Note: the PDK is modified. The flow below ran on IHP SG13G2 with a modified .lib file, in which the cells' delays, pin capacitances and power were randomly rescaled. The results are therefore not those of the original IHP SG13G2. The other PDK files (.lef, .gds, wire RC) are unchanged.

$ cat src/rtl/breakout_pkg.sv
// Shared definitions for the breakout game blocks.
// Holds screen geometry defaults, datapath widths and the paddle FSM state encoding.
// The state encoding doubles as the {right, left} "moving" output of paddle_motion.
package breakout_pkg;

  localparam int unsigned SCREEN_W     = 640;
  localparam int unsigned BORDER_WIDTH = 8;

  // Pixel coordinate width and the signed width used for clamp arithmetic
  localparam int unsigned PADDLE_X_W = 10;
  localparam int unsigned CLAMP_W    = PADDLE_X_W + 1;

  // Speed and frame counter width (both limited to 1..15)
  localparam int unsigned SPEED_W = 4;

  typedef enum logic [1:0] {
    StIdle  = 2'b00,
    StMoveL = 2'b01,
    StMoveR = 2'b10
  } paddle_state_e;

endpackage

$ cat src/rtl/paddle_speed_ramp.sv
// Paddle speed ramp: counts consecutive moving frames and raises the speed by one
// after every ACCEL_FRAMES of them, saturating at MAX_SPEED.
//
// Ports:
//   clk, nRst   - clock, asynchronous active-low reset
//   clr         - synchronous return to speed 1 / count 0 (recenter or idle frame)
//   restart     - this frame reverses or starts a move; use speed 1 / count 0 for it
//   adv         - a moving frame is being processed this cycle
//   clamped     - the move of this frame hit a wall
//   speed       - speed to apply for the current frame's move
module paddle_speed_ramp
  import breakout_pkg::*;
#(
  parameter int unsigned MAX_SPEED    = 4,
  parameter int unsigned ACCEL_FRAMES = 4
) (
  input  logic               clk,
  input  logic               nRst,
  input  logic               clr,
  input  logic               restart,
  input  logic               adv,
  input  logic               clamped,
  output logic [SPEED_W-1:0] speed
);

  logic [SPEED_W-1:0] speed_q, speed_d, speed_base;
  logic [SPEED_W-1:0] cnt_q, cnt_d, cnt_base;

  always_comb begin
    // A restart takes effect before the frame's move, so the move already sees speed 1
    speed_base = restart ? SPEED_W'(1) : speed_q;
    cnt_base   = restart ? '0 : cnt_q;
    speed_d    = speed_q;
    cnt_d      = cnt_q;
    if (clr) begin
      speed_d = SPEED_W'(1);
      cnt_d   = '0;
    end else if (adv) begin
      if (clamped) begin
        speed_d = SPEED_W'(1);
        cnt_d   = '0;
      end else if (cnt_base == SPEED_W'(ACCEL_FRAMES - 1)) begin
        cnt_d   = '0;
        speed_d = (speed_base >= SPEED_W'(MAX_SPEED)) ? SPEED_W'(MAX_SPEED)
                                                      : speed_base + SPEED_W'(1);
      end else begin
        cnt_d   = cnt_base + SPEED_W'(1);
        speed_d = speed_base;
      end
    end
  end

  always_ff @(posedge clk or negedge nRst) begin
    if (!nRst) begin
      speed_q <= SPEED_W'(1);
      cnt_q   <= '0;
    end else begin
      speed_q <= speed_d;
      cnt_q   <= cnt_d;
    end
  end

  assign speed = speed_base;

endmodule

$ cat src/rtl/paddle_motion.sv
// Breakout paddle motion controller. Once per video frame it reads the buttons,
// applies any latched shrink request, moves the paddle and clamps it to the walls.
// recenter restores the paddle immediately, independent of the frame timing.
//
// Ports:
//   clk, nRst     - clock, asynchronous active-low reset
//   frame_pulse   - one-cycle pulse per video frame
//   button_left   - level, move left
//   button_right  - level, move right
//   shrink        - one-cycle shrink request, applied at the next frame
//   recenter      - one-cycle request to restore width, position and speed
//   paddle_x      - left edge of the paddle (registered)
//   paddle_w      - current paddle width (registered)
//   moving        - {right, left} of the current FSM state (registered)
//
// Build option: define PADDLE_ACCEL_EN to enable the speed ramp (paddle_speed_ramp);
// otherwise the paddle always moves MAX_SPEED pixels per frame.
module paddle_motion #(
  parameter int unsigned SCREEN_W         = breakout_pkg::SCREEN_W,
  parameter int unsigned BORDER_WIDTH     = breakout_pkg::BORDER_WIDTH,
  parameter int unsigned PADDLE_WIDTH_MAX = 99,
  parameter int unsigned PADDLE_WIDTH_MIN = 49,
  parameter int unsigned MAX_SPEED        = 4,
  parameter int unsigned ACCEL_FRAMES     = 4
) (
  input  logic       clk,
  input  logic       nRst,
  input  logic       frame_pulse,
  input  logic       button_left,
  input  logic       button_right,
  input  logic       shrink,
  input  logic       recenter,
  output logic [9:0] paddle_x,
  output logic [9:0] paddle_w,
  output logic [1:0] moving
);

  import breakout_pkg::*;

  localparam logic [PADDLE_X_W-1:0] CenterX = PADDLE_X_W'((SCREEN_W - PADDLE_WIDTH_MAX) >> 1);
  localparam logic [PADDLE_X_W-1:0] WidthMax = PADDLE_X_W'(PADDLE_WIDTH_MAX);
  localparam logic [PADDLE_X_W-1:0] WidthMin = PADDLE_X_W'(PADDLE_WIDTH_MIN);

  paddle_state_e           state_q, state_nxt;
  logic [PADDLE_X_W-1:0]   x_q, w_q;
  logic                    shrink_pend_q;

  logic [PADDLE_X_W-1:0]   x_sh, w_sh, x_mv;
  logic [SPEED_W-1:0]      speed;
  logic signed [CLAMP_W-1:0] x_s, tgt, lim_lo, lim_hi;
  logic                    move_en, clamped;

  // Shrink first (recentring the narrower paddle), then decode direction and move.
  always_comb begin
    x_sh = x_q;
    w_sh = w_q;
    if ((shrink_pend_q || shrink) && (w_q != WidthMin)) begin
      w_sh = WidthMin;
      x_sh = x_q + ((w_q - WidthMin) >> 1);
    end

    unique case ({button_right, button_left})
      2'b01:   state_nxt = StMoveL;
      2'b10:   state_nxt = StMoveR;
      default: state_nxt = StIdle;
    endcase
    move_en = (state_nxt != StIdle);

    // Signed arithmetic one bit wider than the coordinate so nothing wraps
    x_s    = signed'({1'b0, x_sh});
    lim_lo = signed'(CLAMP_W'(BORDER_WIDTH));
    lim_hi = signed'(CLAMP_W'(SCREEN_W - BORDER_WIDTH)) - signed'({1'b0, w_sh});
    unique case (state_nxt)
      StMoveL: tgt = x_s - signed'(CLAMP_W'(speed));
      StMoveR: tgt = x_s + signed'(CLAMP_W'(speed));
      default: tgt = x_s;
    endcase

    clamped = 1'b0;
    x_mv    = tgt[PADDLE_X_W-1:0];
    if (tgt < lim_lo) begin
      clamped = move_en;
      x_mv    = lim_lo[PADDLE_X_W-1:0];
    end else if (tgt > lim_hi) begin
      clamped = move_en;
      x_mv    = lim_hi[PADDLE_X_W-1:0];
    end
  end

`ifdef PADDLE_ACCEL_EN
  logic ramp_clr, ramp_restart, ramp_adv;

  assign ramp_clr     = recenter || (frame_pulse && !move_en);
  assign ramp_restart = move_en && (state_nxt != state_q);
  assign ramp_adv     = frame_pulse && move_en;

  paddle_speed_ramp #(
    .MAX_SPEED   (MAX_SPEED),
    .ACCEL_FRAMES(ACCEL_FRAMES)
  ) u_ramp (
    .clk    (clk),
    .nRst   (nRst),
    .clr    (ramp_clr),
    .restart(ramp_restart),
    .adv    (ramp_adv),
    .clamped(clamped),
    .speed  (speed)
  );
`else
  assign speed = SPEED_W'(MAX_SPEED);
`endif

  always_ff @(posedge clk or negedge nRst) begin
    if (!nRst) begin
      state_q       <= StIdle;
      x_q           <= CenterX;
      w_q           <= WidthMax;
      shrink_pend_q <= 1'b0;
    end else if (recenter) begin
      state_q       <= StIdle;
      x_q           <= CenterX;
      w_q           <= WidthMax;
      shrink_pend_q <= 1'b0;
    end else if (frame_pulse) begin
      state_q       <= state_nxt;
      x_q           <= x_mv;
      w_q           <= w_sh;
      shrink_pend_q <= 1'b0;
    end else if (shrink) begin
      shrink_pend_q <= 1'b1;
    end
  end

  assign paddle_x = x_q;
  assign paddle_w = w_q;
  // State encoding is the {right, left} direction, so this stays a pure register output
  assign moving   = state_q;

endmodule

$ cat config.mk
export PLATFORM = ihp-sg13g2
export DESIGN_NAME = paddle_motion
export DESIGN_NICKNAME = d
export VERILOG_FILES = /design/src/rtl/breakout_pkg.sv /design/src/rtl/paddle_speed_ramp.sv /design/src/rtl/paddle_motion.sv
export SDC_FILE = /design/constraint.sdc
export NUM_CORES = 1
export LEC_CHECK = 0
export ABC_AREA = 0
export CORE_MARGIN = 24
export CORE_UTILIZATION = 40
export CTS_CLUSTER_SIZE = 6
export DETAILED_ROUTE_END_ITERATION = 8
export DONT_BUFFER_PORTS = 1
export LIB_FILES = /design/modified/sg13g2_stdcell_typ_1p20V_25C.lib
export PLACE_DENSITY = 0.59
export REMOVE_ABC_BUFFERS = 1
export SLEW_MARGIN = 25
export SYNTH_ARGS = -nofsm -noshare
export SYNTH_HDL_FRONTEND = slang
export SYNTH_SLANG_ARGS = --single-unit
$ cat constraint.sdc
create_clock -name clk -period 4.1 [get_ports clk]
set_clock_uncertainty 0.05 [all_clocks]
set_input_delay 0.82 -clock clk [delete_from_list [all_inputs] [get_ports clk]]
set_output_delay 0.82 -clock clk [all_outputs]
set_load 0.01 [all_outputs]
$ cat ihp-sg13g2_excerpts/config.mk
# Excerpt of ihp-sg13g2/config.mk
# The design's config.mk overrides what is set with ?=.
export DONT_USE_CELLS += \
sg13g2_lgcp_1 \
sg13g2_sighold \
sg13g2_slgcp_1 \
sg13g2_dfrbp_2
export CORE_MARGIN ?= 17.5
export PLACE_DENSITY ?= 0.65
export MIN_ROUTING_LAYER    ?= Metal2
export MAX_ROUTING_LAYER    ?= Metal5
$ cat ihp-sg13g2_excerpts/tech.lef
# Excerpt of ihp-sg13g2/lef/sg13g2_tech.lef
LAYER Metal2
  TYPE ROUTING ;
  DIRECTION VERTICAL ;
  PITCH 0.48 ;
  WIDTH 0.20 ;
END Metal2
LAYER Metal3
  TYPE ROUTING ;
  DIRECTION HORIZONTAL ;
  PITCH 0.42 ;
  WIDTH 0.20 ;
END Metal3
LAYER Metal4
  TYPE ROUTING ;
  DIRECTION VERTICAL ;
  PITCH 0.48 ;
  WIDTH 0.20 ;
END Metal4
LAYER Metal5
  TYPE ROUTING ;
  DIRECTION HORIZONTAL ;
  PITCH 0.42 ;
  WIDTH 0.20 ;
END Metal5
# Excerpt of ihp-sg13g2/lef/sg13g2_stdcell.lef
SITE CoreSite
  CLASS CORE ;
  SIZE 0.48 BY 3.78 ;
END CoreSite
$ cat ihp-sg13g2_excerpts/setRC.tcl
# Excerpt of ihp-sg13g2/setRC.tcl
# kohm/um and pF/um, for estimates until the routed wires are extracted.
set_layer_rc -layer Metal2 -resistance 2.53519E-03 -capacitance 1.69121E-04
set_layer_rc -layer Metal3 -resistance 1.54329E-03 -capacitance 1.82832E-04
set_layer_rc -layer Metal4 -resistance 6.31424E-04 -capacitance 1.66454E-04
set_layer_rc -layer Metal5 -resistance 6.84051E-04 -capacitance 8.57431E-05
set_wire_rc -signal -resistance 2.07259E-03 -capacitance 1.73072E-04
set_wire_rc -clock -resistance 2.48603E-03 -capacitance 1.44812E-04
$ cat ihp-sg13g2_excerpts/modified/cells.lib
/* modified .lib: these are not the original PDK's values */
/* Excerpt of the modified library that the flow read. It holds, for a selection of cell families,
   the type with the most instances after synthesis. Some cells of the worst setup path after layout
   are included. Some of that path's arcs have their delay table, with only the index points near
   the path's slews and loads. Of an arc's conditions, only those that set its delay on the path are
   kept. The other tables are samples, cut to their first index points. Other cells, attributes and
   tables are omitted. */
/* /design/modified/sg13g2_stdcell_typ_1p20V_25C.lib (modified) */
library (sg13g2_stdcell_typ_1p20V_25C) {
  delay_model : table_lookup;
  capacitive_load_unit (1,pf);
  leakage_power_unit : "1pW";
  time_unit : "1ns";
  voltage_unit : "1V";
  input_threshold_pct_fall : 50;
  input_threshold_pct_rise : 50;
  nom_voltage : 1.2;
  output_threshold_pct_fall : 50;
  output_threshold_pct_rise : 50;
  slew_lower_threshold_pct_fall : 20;
  slew_lower_threshold_pct_rise : 20;
  slew_upper_threshold_pct_fall : 80;
  slew_upper_threshold_pct_rise : 80;
  power_lut_template (POWER_7x7ds1) {
    variable_1 : input_transition_time;
    variable_2 : total_output_net_capacitance;
  }
  lu_table_template (TIMING_DELAY_7x7ds1) {
    variable_1 : input_net_transition;
    variable_2 : total_output_net_capacitance;
  }
  power_lut_template (passive_POWER_7x1ds1) {
    variable_1 : input_transition_time;
  }
  cell (sg13g2_a21oi_1) {
    area : 9.072;
    cell_leakage_power : 69.831;
    pin (Y) {
      direction : "output";
      function : "!((A1*A2)+B1)";
      max_capacitance : 0.3;
    }
    pin (A1) {
      direction : "input";
      capacitance : 0.00235086;
      rise_capacitance : 0.00232902;
      fall_capacitance : 0.0023727;
    }
    pin (A2) {
      direction : "input";
      capacitance : 0.0023786;
      rise_capacitance : 0.00241474;
      fall_capacitance : 0.00234246;
    }
    pin (B1) {
      direction : "input";
      capacitance : 0.00224507;
      rise_capacitance : 0.00230006;
      fall_capacitance : 0.00219008;
    }
  }
  cell (sg13g2_a22oi_1) {
    area : 10.8486;
    pin (Y) {
      direction : "output";
      function : "!((A1*A2)+(B1*B2))";
      max_capacitance : 0.3;
      timing () {
        related_pin : "A2";
        timing_sense : negative_unate;
        timing_type : combinational;
        when : "(A1 * B1)";
        cell_fall (TIMING_DELAY_7x7ds1) {
          index_1 ("0.0966, 0.174");
          index_2 ("0.001, 0.0234");
          values ( \
            "0.0526426, 0.121058", \
            "0.0664032, 0.14294" \
          );
        }
      }
    }
    pin (A1) {
      direction : "input";
      capacitance : 0.00242082;
      rise_capacitance : 0.00240284;
      fall_capacitance : 0.00243879;
    }
    pin (A2) {
      direction : "input";
      capacitance : 0.00241464;
      rise_capacitance : 0.00245471;
      fall_capacitance : 0.00237458;
    }
    pin (B1) {
      direction : "input";
      capacitance : 0.00236954;
      rise_capacitance : 0.00247654;
      fall_capacitance : 0.00226255;
    }
    pin (B2) {
      direction : "input";
      capacitance : 0.002352;
      rise_capacitance : 0.00240146;
      fall_capacitance : 0.00230256;
    }
  }
  cell (sg13g2_and2_1) {
    area : 9.072;
    cell_leakage_power : 97.7031;
    pin (X) {
      direction : "output";
      function : "(A*B)";
      max_capacitance : 0.3;
    }
    pin (A) {
      direction : "input";
      capacitance : 0.00175437;
      rise_capacitance : 0.00175562;
      fall_capacitance : 0.00175311;
    }
    pin (B) {
      direction : "input";
      capacitance : 0.00174992;
      rise_capacitance : 0.00178675;
      fall_capacitance : 0.00171309;
    }
  }
  cell (sg13g2_and3_1) {
    area : 12.7008;
    pin (X) {
      direction : "output";
      function : "(A*B*C)";
      max_capacitance : 0.3;
      timing () {
        related_pin : "B";
        timing_sense : positive_unate;
        timing_type : combinational;
        cell_rise (TIMING_DELAY_7x7ds1) {
          index_1 ("0.0186, 0.0966, 0.174");
          index_2 ("0.001, 0.0234");
          values ( \
            "0.0941496, 0.165843", \
            "0.123292, 0.195671", \
            "0.144928, 0.218889" \
          );
        }
      }
    }
    pin (A) {
      direction : "input";
      capacitance : 0.00174965;
      rise_capacitance : 0.00174473;
      fall_capacitance : 0.00175455;
    }
    pin (B) {
      direction : "input";
      capacitance : 0.00173494;
      rise_capacitance : 0.00176401;
      fall_capacitance : 0.00170588;
    }
    pin (C) {
      direction : "input";
      capacitance : 0.00174051;
      rise_capacitance : 0.00177786;
      fall_capacitance : 0.00170316;
    }
  }
  cell (sg13g2_buf_1) {
    area : 7.2576;
    cell_leakage_power : 62.8807;
    pin (X) {
      direction : "output";
      function : "A";
      max_capacitance : 0.3;
      timing () {
        related_pin : "A";
        timing_sense : positive_unate;
        timing_type : combinational;
        cell_rise (TIMING_DELAY_7x7ds1) {
          index_1 ("0.0186, 0.0966, 0.174, 0.3294, 0.6408");
          index_2 ("0.001, 0.0234");
          values ( \
            "0.052683, 0.122234", \
            "0.0879528, 0.158182", \
            "0.110015, 0.181026", \
            "0.140882, 0.214866", \
            "0.182379, 0.263948" \
          );
        }
      }
    }
    pin (A) {
      direction : "input";
      capacitance : 0.00196915;
      rise_capacitance : 0.00199468;
      fall_capacitance : 0.00194362;
    }
  }
  cell (sg13g2_dfrbpq_1) {
    area : 48.9888;
    cell_leakage_power : 561.568;
    pin (Q) {
      direction : "output";
      function : "IQ";
      max_capacitance : 0.3;
      timing () {
        related_pin : "CLK";
        timing_sense : non_unate;
        timing_type : rising_edge;
        cell_rise (TIMING_DELAY_7x7ds1) {
          index_1 ("0.0186, 0.0966");
          index_2 ("0.001, 0.0234");
          values ( \
            "0.164128, 0.232634", \
            "0.203577, 0.272687" \
          );
        }
      }
    }
    pin (CLK) {
      direction : "input";
      capacitance : 0.00276968;
      rise_capacitance : 0.00296935;
      fall_capacitance : 0.00253673;
      internal_power () {
        rise_power (passive_POWER_7x1ds1) {
          index_1 ("0.0186, 0.0966");
          values ( \
            "0.00972118, 0.00938124" \
          );
        }
      }
    }
    pin (D) {
      direction : "input";
      capacitance : 0.00141962;
      rise_capacitance : 0.00140953;
      fall_capacitance : 0.00142972;
    }
    pin (RESET_B) {
      direction : "input";
      capacitance : 0.00508666;
      rise_capacitance : 0.00509659;
      fall_capacitance : 0.00507838;
    }
    ff (IQ,IQN) {
      clear : "RESET_B'";
      clocked_on : "CLK";
      next_state : "D";
    }
  }
  cell (sg13g2_inv_1) {
    area : 5.4432;
    cell_leakage_power : 67.4134;
    pin (Y) {
      direction : "output";
      function : "!(A)";
      max_capacitance : 0.3;
      timing () {
        related_pin : "A";
        timing_sense : negative_unate;
        timing_type : combinational;
        cell_rise (TIMING_DELAY_7x7ds1) {
          index_1 ("0.0186, 0.0966, 0.174");
          index_2 ("0.001, 0.0234");
          values ( \
            "0.0154235, 0.0636727", \
            "0.0298751, 0.0955342", \
            "0.0370945, 0.120773" \
          );
        }
      }
    }
    pin (A) {
      direction : "input";
      capacitance : 0.00229396;
      rise_capacitance : 0.00233536;
      fall_capacitance : 0.00225257;
    }
  }
  cell (sg13g2_mux2_1) {
    area : 18.144;
    cell_leakage_power : 142.877;
    pin (X) {
      direction : "output";
      function : "(!S*A0)+(S*A1)";
      max_capacitance : 0.3;
      timing () {
        related_pin : "A0";
        timing_sense : positive_unate;
        timing_type : combinational;
        cell_rise (TIMING_DELAY_7x7ds1) {
          index_1 ("0.0186, 0.0966, 0.174");
          index_2 ("0.001, 0.0234");
          values ( \
            "0.0723191, 0.136964", \
            "0.104828, 0.169777", \
            "0.12695, 0.192716" \
          );
        }
      }
    }
    pin (A0) {
      direction : "input";
      capacitance : 0.00191858;
      rise_capacitance : 0.00194788;
      fall_capacitance : 0.00188928;
    }
    pin (A1) {
      direction : "input";
      capacitance : 0.00199038;
      rise_capacitance : 0.00201956;
      fall_capacitance : 0.0019612;
    }
    pin (S) {
      direction : "input";
      capacitance : 0.00348471;
      rise_capacitance : 0.00351665;
      fall_capacitance : 0.00345278;
    }
  }
  cell (sg13g2_nand2_1) {
    area : 7.2576;
    cell_leakage_power : 53.6221;
    pin (Y) {
      direction : "output";
      function : "!(A*B)";
      max_capacitance : 0.3;
    }
    pin (A) {
      direction : "input";
      capacitance : 0.00202015;
      rise_capacitance : 0.00204935;
      fall_capacitance : 0.00199095;
    }
    pin (B) {
      direction : "input";
      capacitance : 0.00208468;
      rise_capacitance : 0.00216722;
      fall_capacitance : 0.00200214;
    }
  }
  cell (sg13g2_nand3_1) {
    area : 9.072;
    pin (Y) {
      direction : "output";
      function : "!(A*B*C)";
      max_capacitance : 0.3;
      timing () {
        related_pin : "C";
        timing_sense : negative_unate;
        timing_type : combinational;
        cell_fall (TIMING_DELAY_7x7ds1) {
          index_1 ("0.0186, 0.0966");
          index_2 ("0.001, 0.0234");
          values ( \
            "0.0491499, 0.165561", \
            "0.0712879, 0.192436" \
          );
        }
      }
    }
    pin (A) {
      direction : "input";
      capacitance : 0.00201584;
      rise_capacitance : 0.00204102;
      fall_capacitance : 0.00199066;
    }
    pin (B) {
      direction : "input";
      capacitance : 0.00210664;
      rise_capacitance : 0.00218044;
      fall_capacitance : 0.00203285;
    }
    pin (C) {
      direction : "input";
      capacitance : 0.00208542;
      rise_capacitance : 0.00217017;
      fall_capacitance : 0.00200066;
    }
  }
  cell (sg13g2_nor2_1) {
    area : 7.2576;
    cell_leakage_power : 56.388;
    pin (Y) {
      direction : "output";
      function : "!(A+B)";
      max_capacitance : 0.3;
    }
    pin (A) {
      direction : "input";
      capacitance : 0.00246295;
      rise_capacitance : 0.00243987;
      fall_capacitance : 0.00248604;
    }
    pin (B) {
      direction : "input";
      capacitance : 0.00236444;
      rise_capacitance : 0.00242414;
      fall_capacitance : 0.00230473;
    }
  }
  cell (sg13g2_nor4_2) {
    area : 21.7728;
    pin (Y) {
      direction : "output";
      function : "!(A+B+C+D)";
      max_capacitance : 0.6;
      timing () {
        related_pin : "C";
        timing_sense : negative_unate;
        timing_type : combinational;
        cell_fall (TIMING_DELAY_7x7ds1) {
          index_1 ("0.174, 0.3294");
          index_2 ("0.001, 0.0468");
          values ( \
            "0.0732591, 0.165374", \
            "0.0946906, 0.220783" \
          );
        }
      }
    }
    pin (A) {
      direction : "input";
      capacitance : 0.00466469;
      rise_capacitance : 0.0046108;
      fall_capacitance : 0.00471857;
    }
    pin (B) {
      direction : "input";
      capacitance : 0.0046309;
      rise_capacitance : 0.00461685;
      fall_capacitance : 0.00464495;
    }
    pin (C) {
      direction : "input";
      capacitance : 0.00459437;
      rise_capacitance : 0.00461712;
      fall_capacitance : 0.00457162;
    }
    pin (D) {
      direction : "input";
      capacitance : 0.00448252;
      rise_capacitance : 0.00463213;
      fall_capacitance : 0.0043329;
    }
  }
  cell (sg13g2_o21ai_1) {
    area : 9.072;
    cell_leakage_power : 126.64;
    pin (Y) {
      direction : "output";
      function : "!((A1+A2)*B1)";
      max_capacitance : 0.3;
      timing () {
        related_pin : "A2";
        timing_sense : negative_unate;
        timing_type : combinational;
        cell_rise (TIMING_DELAY_7x7ds1) {
          index_1 ("0.0186, 0.0966, 0.174");
          index_2 ("0.001, 0.0234, 0.039");
          values ( \
            "0.0555596, 0.205546, 0.307549", \
            "0.0835025, 0.239392, 0.34173", \
            "0.103115, 0.272455, 0.375209" \
          );
        }
      }
      internal_power () {
        related_pin : "B1";
        rise_power (POWER_7x7ds1) {
          index_1 ("0.0186, 0.0966");
          index_2 ("0.001, 0.0234");
          values ( \
            "0.00124282, 0.0016197", \
            "0.00113027, 0.00144649" \
          );
        }
      }
    }
    pin (A1) {
      direction : "input";
      capacitance : 0.00266352;
      rise_capacitance : 0.0027367;
      fall_capacitance : 0.00259035;
    }
    pin (A2) {
      direction : "input";
      capacitance : 0.00263907;
      rise_capacitance : 0.00278676;
      fall_capacitance : 0.00249139;
    }
    pin (B1) {
      direction : "input";
      capacitance : 0.00253561;
      rise_capacitance : 0.0026067;
      fall_capacitance : 0.00246452;
    }
  }
  cell (sg13g2_or4_1) {
    area : 14.5152;
    cell_leakage_power : 95.5639;
    pin (X) {
      direction : "output";
      function : "(A+B+C+D)";
      max_capacitance : 0.3;
      timing () {
        related_pin : "B";
        timing_sense : positive_unate;
        timing_type : combinational;
        cell_rise (TIMING_DELAY_7x7ds1) {
          index_1 ("0.0186, 0.0966, 0.174");
          index_2 ("0.001, 0.0234, 0.039");
          values ( \
            "0.068105, 0.137737, 0.182555", \
            "0.110286, 0.18028, 0.225049", \
            "0.139189, 0.210397, 0.25511" \
          );
        }
      }
    }
    pin (A) {
      direction : "input";
      capacitance : 0.00178562;
      rise_capacitance : 0.0017947;
      fall_capacitance : 0.00177653;
    }
    pin (B) {
      direction : "input";
      capacitance : 0.00172303;
      rise_capacitance : 0.00174725;
      fall_capacitance : 0.00169882;
    }
    pin (C) {
      direction : "input";
      capacitance : 0.00170043;
      rise_capacitance : 0.00173561;
      fall_capacitance : 0.00166526;
    }
    pin (D) {
      direction : "input";
      capacitance : 0.00164378;
      rise_capacitance : 0.00171573;
      fall_capacitance : 0.00157183;
    }
  }
  cell (sg13g2_xnor2_1) {
    area : 14.5152;
    cell_leakage_power : 183.081;
    pin (Y) {
      direction : "output";
      function : "!(A^B)";
      max_capacitance : 0.3;
      timing () {
        related_pin : "B";
        timing_sense : non_unate;
        timing_type : combinational;
        cell_rise (TIMING_DELAY_7x7ds1) {
          index_1 ("0.3294, 0.6408, 1.263");
          index_2 ("0.0234, 0.039");
          values ( \
            "0.279448, 0.369185", \
            "0.36222, 0.471873", \
            "0.475641, 0.617024" \
          );
        }
      }
      internal_power () {
        related_pin : "B";
        rise_power (POWER_7x7ds1) {
          index_1 ("0.0186, 0.0966, 0.174");
          index_2 ("0.001, 0.0234");
          values ( \
            "0.00882967, 0.00879298", \
            "0.00845539, 0.00863038", \
            "0.00846159, 0.00864586" \
          );
        }
      }
    }
    pin (A) {
      direction : "input";
      capacitance : 0.004385;
      rise_capacitance : 0.00441088;
      fall_capacitance : 0.00435911;
    }
    pin (B) {
      direction : "input";
      capacitance : 0.00396888;
      rise_capacitance : 0.0039855;
      fall_capacitance : 0.00395227;
    }
  }
}
(results with the modified .lib)
# The excerpt's cells in the synthesized netlist
[synth_cell_usage] cell="o21ai_1" n=50 area_um2=453.6
[synth_cell_usage] cell="nand2_1" n=48 area_um2=348.4
[synth_cell_usage] cell="nor2_1" n=45 area_um2=326.6
[synth_cell_usage] cell="a21oi_1" n=39 area_um2=353.8
[synth_cell_usage] cell="nand3_1" n=31 area_um2=281.2
[synth_cell_usage] cell="buf_1" n=28 area_um2=203.2
[synth_cell_usage] cell="xnor2_1" n=26 area_um2=377.4
[synth_cell_usage] cell="dfrbpq_1" n=23 area_um2=1126.7
[synth_cell_usage] cell="inv_1" n=19 area_um2=103.4
[synth_cell_usage] cell="and2_1" n=18 area_um2=163.3
[synth_cell_usage] cell="a22oi_1" n=13 area_um2=141.0
[synth_cell_usage] cell="mux2_1" n=7 area_um2=127.0
[synth_cell_usage] cell="and3_1" n=7 area_um2=88.9
[synth_cell_usage] cell="or4_1" n=6 area_um2=87.1
[synth_cell_usage] cell="nor4_2" n=2 area_um2=43.5
[synth_cell_usage] cell="other types (20)" n=153 area_um2=1841.6
[synth_cell_usage] cell="total" n=515 area_um2=6066.9

# Slew, load and delay along the final worst setup path
# Extracted parasitics: loads include the wires, and delays are computed at the effective capacitance, not at the whole load.
[layout_launch] path_kind="register to register" launch_clk_at_ns=0.1989
[layout_path_arcs] cell="dfrbpq_1" pins="CLK to Q" edge_in_out="rise to rise" wire_delay_in_ns=0.0000 in_slew_ns=0.0461 fanout=6 load_cap_pF=0.0218 arc_delay_ns=0.2416
[layout_path_arcs] cell="nand3b_1" pins="C to Y" edge_in_out="rise to fall" wire_delay_in_ns=0.0003 in_slew_ns=0.1003 fanout=5 load_cap_pF=0.0247 arc_delay_ns=0.2028
[layout_path_arcs] cell="buf_1" pins="A to X" edge_in_out="fall to fall" wire_delay_in_ns=0.0003 in_slew_ns=0.1917 fanout=6 load_cap_pF=0.0258 arc_delay_ns=0.1824
[layout_path_arcs] cell="o21ai_1" pins="A2 to Y" edge_in_out="fall to rise" wire_delay_in_ns=0.0004 in_slew_ns=0.0928 fanout=8 load_cap_pF=0.0362 arc_delay_ns=0.3216
[layout_path_arcs] cell="xnor2_1" pins="B to Y" edge_in_out="rise to rise" wire_delay_in_ns=0.0004 in_slew_ns=0.3596 fanout=6 load_cap_pF=0.0270 arc_delay_ns=0.3085
[layout_path_arcs] cell="o21ai_1" pins="A2 to Y" edge_in_out="rise to fall" wire_delay_in_ns=0.0002 in_slew_ns=0.2597 fanout=1 load_cap_pF=0.0041 arc_delay_ns=0.0980
[layout_path_arcs] cell="nor4_1" pins="D to Y" edge_in_out="fall to rise" wire_delay_in_ns=0.0000 in_slew_ns=0.0597 fanout=1 load_cap_pF=0.0034 arc_delay_ns=0.1136
[layout_path_arcs] cell="a22oi_1" pins="A2 to Y" edge_in_out="rise to fall" wire_delay_in_ns=0.0000 in_slew_ns=0.1322 fanout=2 load_cap_pF=0.0110 arc_delay_ns=0.0911
[layout_path_arcs] cell="a21o_1" pins="A1 to X" edge_in_out="fall to fall" wire_delay_in_ns=0.0002 in_slew_ns=0.0639 fanout=3 load_cap_pF=0.0092 arc_delay_ns=0.0889
[layout_path_arcs] cell="and2_1" pins="A to X" edge_in_out="fall to fall" wire_delay_in_ns=0.0001 in_slew_ns=0.0300 fanout=4 load_cap_pF=0.0216 arc_delay_ns=0.1070
[layout_path_arcs] cell="nor4_2" pins="C to Y" edge_in_out="fall to rise" wire_delay_in_ns=0.0002 in_slew_ns=0.0726 fanout=7 load_cap_pF=0.0292 arc_delay_ns=0.2806
[layout_path_arcs] cell="nor4_2" pins="C to Y" edge_in_out="rise to fall" wire_delay_in_ns=0.0004 in_slew_ns=0.2999 fanout=3 load_cap_pF=0.0113 arc_delay_ns=0.1176
[layout_path_arcs] cell="o21ai_1" pins="A2 to Y" edge_in_out="fall to rise" wire_delay_in_ns=0.0001 in_slew_ns=0.0800 fanout=1 load_cap_pF=0.0032 arc_delay_ns=0.0928
[layout_path_arcs] cell="nand3_1" pins="C to Y" edge_in_out="rise to fall" wire_delay_in_ns=0.0000 in_slew_ns=0.0721 fanout=1 load_cap_pF=0.0029 arc_delay_ns=0.0743
[layout_path_arcs] cell="a221oi_1" pins="A2 to Y" edge_in_out="fall to rise" wire_delay_in_ns=0.0000 in_slew_ns=0.0440 fanout=7 load_cap_pF=0.0224 arc_delay_ns=0.2138
[layout_path_arcs] cell="buf_1" pins="A to X" edge_in_out="rise to rise" wire_delay_in_ns=0.0003 in_slew_ns=0.2233 fanout=6 load_cap_pF=0.0201 arc_delay_ns=0.1810
[layout_path_arcs] cell="buf_1" pins="A to X" edge_in_out="rise to rise" wire_delay_in_ns=0.0002 in_slew_ns=0.0971 fanout=7 load_cap_pF=0.0203 arc_delay_ns=0.1486
[layout_path_arcs] cell="or4_1" pins="B to X" edge_in_out="rise to rise" wire_delay_in_ns=0.0003 in_slew_ns=0.0963 fanout=1 load_cap_pF=0.0031 arc_delay_ns=0.1167
[layout_path_arcs] cell="and3_1" pins="B to X" edge_in_out="rise to rise" wire_delay_in_ns=0.0000 in_slew_ns=0.0296 fanout=1 load_cap_pF=0.0021 arc_delay_ns=0.1019
[layout_path_end] t_arrival_ns=3.2856 required_ns=4.1305 setup_slack_ns=0.8450

(results with the modified .lib)
==> results.cfg <==
[status]
outcome = finished clean

[critical_path]
critPathArrivalTime_ns = 3.29
r2r_cells = 18
cp-start-kind = flop
cp-end-kind = flop
critical_path_required_ns = 4.13
setup.worst_path.class = flop to flop
path_max_fanout = 8

[hold_path]
hold_path_depth = 2
hp-class = flop to flop

[sta]
maxSlewViolCount = 0
rsz0062_at_grt = no
finalCritPeriodShare_pct = 79.4
setup_tns_ns = 0
period_minus_slack_ns = 3.26
slew-limit-headroom_pct = 85.2
tightest_slew_ns = 0.372
drv_fanout = 0
final_hold_viol_count = 0
max_freq_ghz = 0.307
finalSetupViolCount = 0

[clock_tree]
clk_pin_slew_ns = 0.05
clock-sinks = 23
postCtsSetupRepairBufs = 0
cts_made_buffers = 5
clock_path_buffers = 2
clk_latency_ns = 0.20
cts_root_buf = buf_4
postCtsHoldBufs = 0
cts_tree = done
cts_resized = 0
h-tree-depth = 2

[route]
firstDrtPassIters = 4
finalWirelength_mm = 14.2
drc = 0
vias = 3615
drt_iter0_markers = 255
wl_per_cell_um = 28.4
vias_per_cell = 7.22
detail-route-antenna-nets = 0

[global_routing]
metal3_usage_pct = 10.7
grt_pass1_vias = 3527
grt_overflow = 0
grtUsageTotal_pct = 6.71
grt_max_degree = 24
grt_first_pass_wirelength_mm = 23.0
antenna_found_initial = 0
grtUsagemetal4_pct = 0
gr-usage-metal2_pct = 16.8
top_usage_layer = Metal2

[synthesis]
netlist-cell-type-count = 35
yosysSeqAreaShare_pct = 18.6
synth_warnings = 1
syn_avg_cell_area_sq_um = 11.8
syn-cell-area_sq_mm = 0.00607
ys_ff_latch = 23
syn_inst = 515

[pwr]
seq_power_share_pct = 41.4
switching_power_mw = 0.267
p_sw_share_pct = 35.9
combPwrFrac_pct = 45.8
clockPowerShare_pct = 12.8
p_leak_nw = 322
p_per_area_mw_per_mm2 = 128
peakVddDrop_mv = 2.25
internal-power_mw = 0.475

[run]
max-cap-violations = 0

[finish]
nets = 509
antenna_cells = 0
finalNonFillerCells = 501
multi_input_area_sq_mm = 0.00426
drive_gt1_share_pct = 2.40
syn2layout_area_growth_pct = -4.19
seqCellArea_sq_mm = 0.00113
fillers = 954

[die]
rows = 31
start_util_pct = 42.1
core_sq_mm = 0.0144
die_y_um = 171
die_x_um = 171
die-area_sq_mm = 0.0293
tap_cells = 0
io-pin-count = 29

[place]
portBuffers = 0
place_inst = 495
hpwlAfterDp_mm = 11.7
gp_congestion = 0.459
[kinds of logic (layout without fill, tap and decap cells)]
kind of cell	after synthesis	count (layout)	share of synthesized area, %
AOI/OAI and AO/OA	130	130	21.9
xor gates and xnor gates	33	33	7.90
and+or+nand+nor	250	250	38.1
DFF	23	23	18.6
muxes	8	8	2.42
buffers and inverters	71	57	11.2
[metal layers]
metal	up-vias	wire (um)
Metal5	-	0
Metal4	0	685
Metal3	122	6630
Metal2	1698	6930
Metal1	1795	-
[final cells by class]
cell class / instances / area share (%)
flip-flops and latches: 23 / 19.4
inverters: 19 / 1.78
clock buffers: 6 / 1.50
multi-input cells: 421 / 73.3
repair buffers: 32 / 4.00
[through the flow]
stage	util, %	hold slack [ns]	total power [mW]	setup WS (ns)	instance area [sq um]
2_1_floorplan	-	0.243	0.549	1.26	5490
3_3_place_gp	39.8	0.242	0.641	1.00	5730
3_5_place_dp	39.8	0.244	0.645	0.943	5730
4_1_cts	40.4	0.259	0.740	0.938	5810
5_1_grt	40.4	0.285	0.799	0.502	5810
6_report	40.4	0.252	0.743	0.845	5810
[final timing paths]
check / to / slack (ns) / start
hold reg to reg: paddle_x[7] / 0.25 / paddle_x[7]
setup / recovery: paddle_x[1] / 0.84 / paddle_w[0]
setup reg to reg: paddle_x[1] / 0.84 / paddle_w[0]
max in group asynchronous: shrink_pend_q / 3.30 / nRst
min in group asynchronous: paddle_x[0] / 0.67 / nRst
hold / removal: paddle_x[7] / 0.25 / paddle_x[7]
[Yosys cell counts, drive strengths merged]
cell / count / share of area (%)
nor3: 9 / 1.3
nor2: 46 / 5.6
buf: 52 / 9.5
nor2b: 19 / 2.8
nand4: 20 / 3.6
mux2: 8 / 2.4
xor2: 7 / 1.7
nand2: 49 / 5.9
or2: 5 / 0.75
or4: 6 / 1.4
or3: 3 / 0.63
a221oi: 11 / 2.6
and2: 18 / 2.7
nand3: 31 / 4.6
nor4: 8 / 1.8
o21ai: 50 / 7.5
nand2b: 14 / 2.1
a21o: 16 / 3.3
and3: 7 / 1.5
and4: 7 / 1.7
a21oi: 40 / 6.1
nand3b: 8 / 1.7
inv: 19 / 1.7
xnor2: 26 / 6.2
dfrbpq: 23 / 19
a22oi: 13 / 2.3
[flip-flops by register name, summed over array words and instances (netlist names)]
signal	count
paddle_w	10
moving	2
shrink_pend_q	1
paddle_x	10
[cells in the final DEF, fill, tap and decap left out, types with 3 or more instances in the layout]
cell type and instances:
dfrbpq_1 23, and2_1 18, nand3b_1 8, nand2b_1 14, xor2_1 7, and3_1 7, buf_4 6, xnor2_1 26
nor2b_1 19, and4_1 7, nand3_1 31, inv_1 19, or3_1 3, o21ai_1 50, buf_1 32, nand4_1 20
nor2_1 45, nand2_1 48, nor4_1 6, a21o_1 16, or2_1 5, a21oi_1 39, nor3_1 9, a22oi_1 13
mux2_1 7, a221oi_1 11, or4_1 6
[power groups by stage]
stage / logic (mW) / clock network [mW] / registers [mW]
floorplan: 0.235 / 0 / 0.314
global placement: 0.330 / 0 / 0.311
detailed placement: 0.333 / 0 / 0.312
CTS: 0.337 / 0.0960 / 0.307
global route: 0.383 / 0.105 / 0.310
finish: 0.340 / 0.0947 / 0.307
[critical path, cell delays in order (launching register included)]
cell      delay (ns)
dfrbpq_1        0.24
nand3b_1        0.20
buf_1           0.18
o21ai_1         0.32
xnor2_1         0.31
o21ai_1         0.10
nor4_1          0.11
a22oi_1         0.09
a21o_1          0.09
and2_1          0.11
nor4_2          0.28
nor4_2          0.12
o21ai_1         0.09
nand3_1         0.07
a221oi_1        0.21
buf_1           0.18
buf_1           0.15
or4_1           0.12
and3_1          0.10
Power figures use the tool's default switching activity.
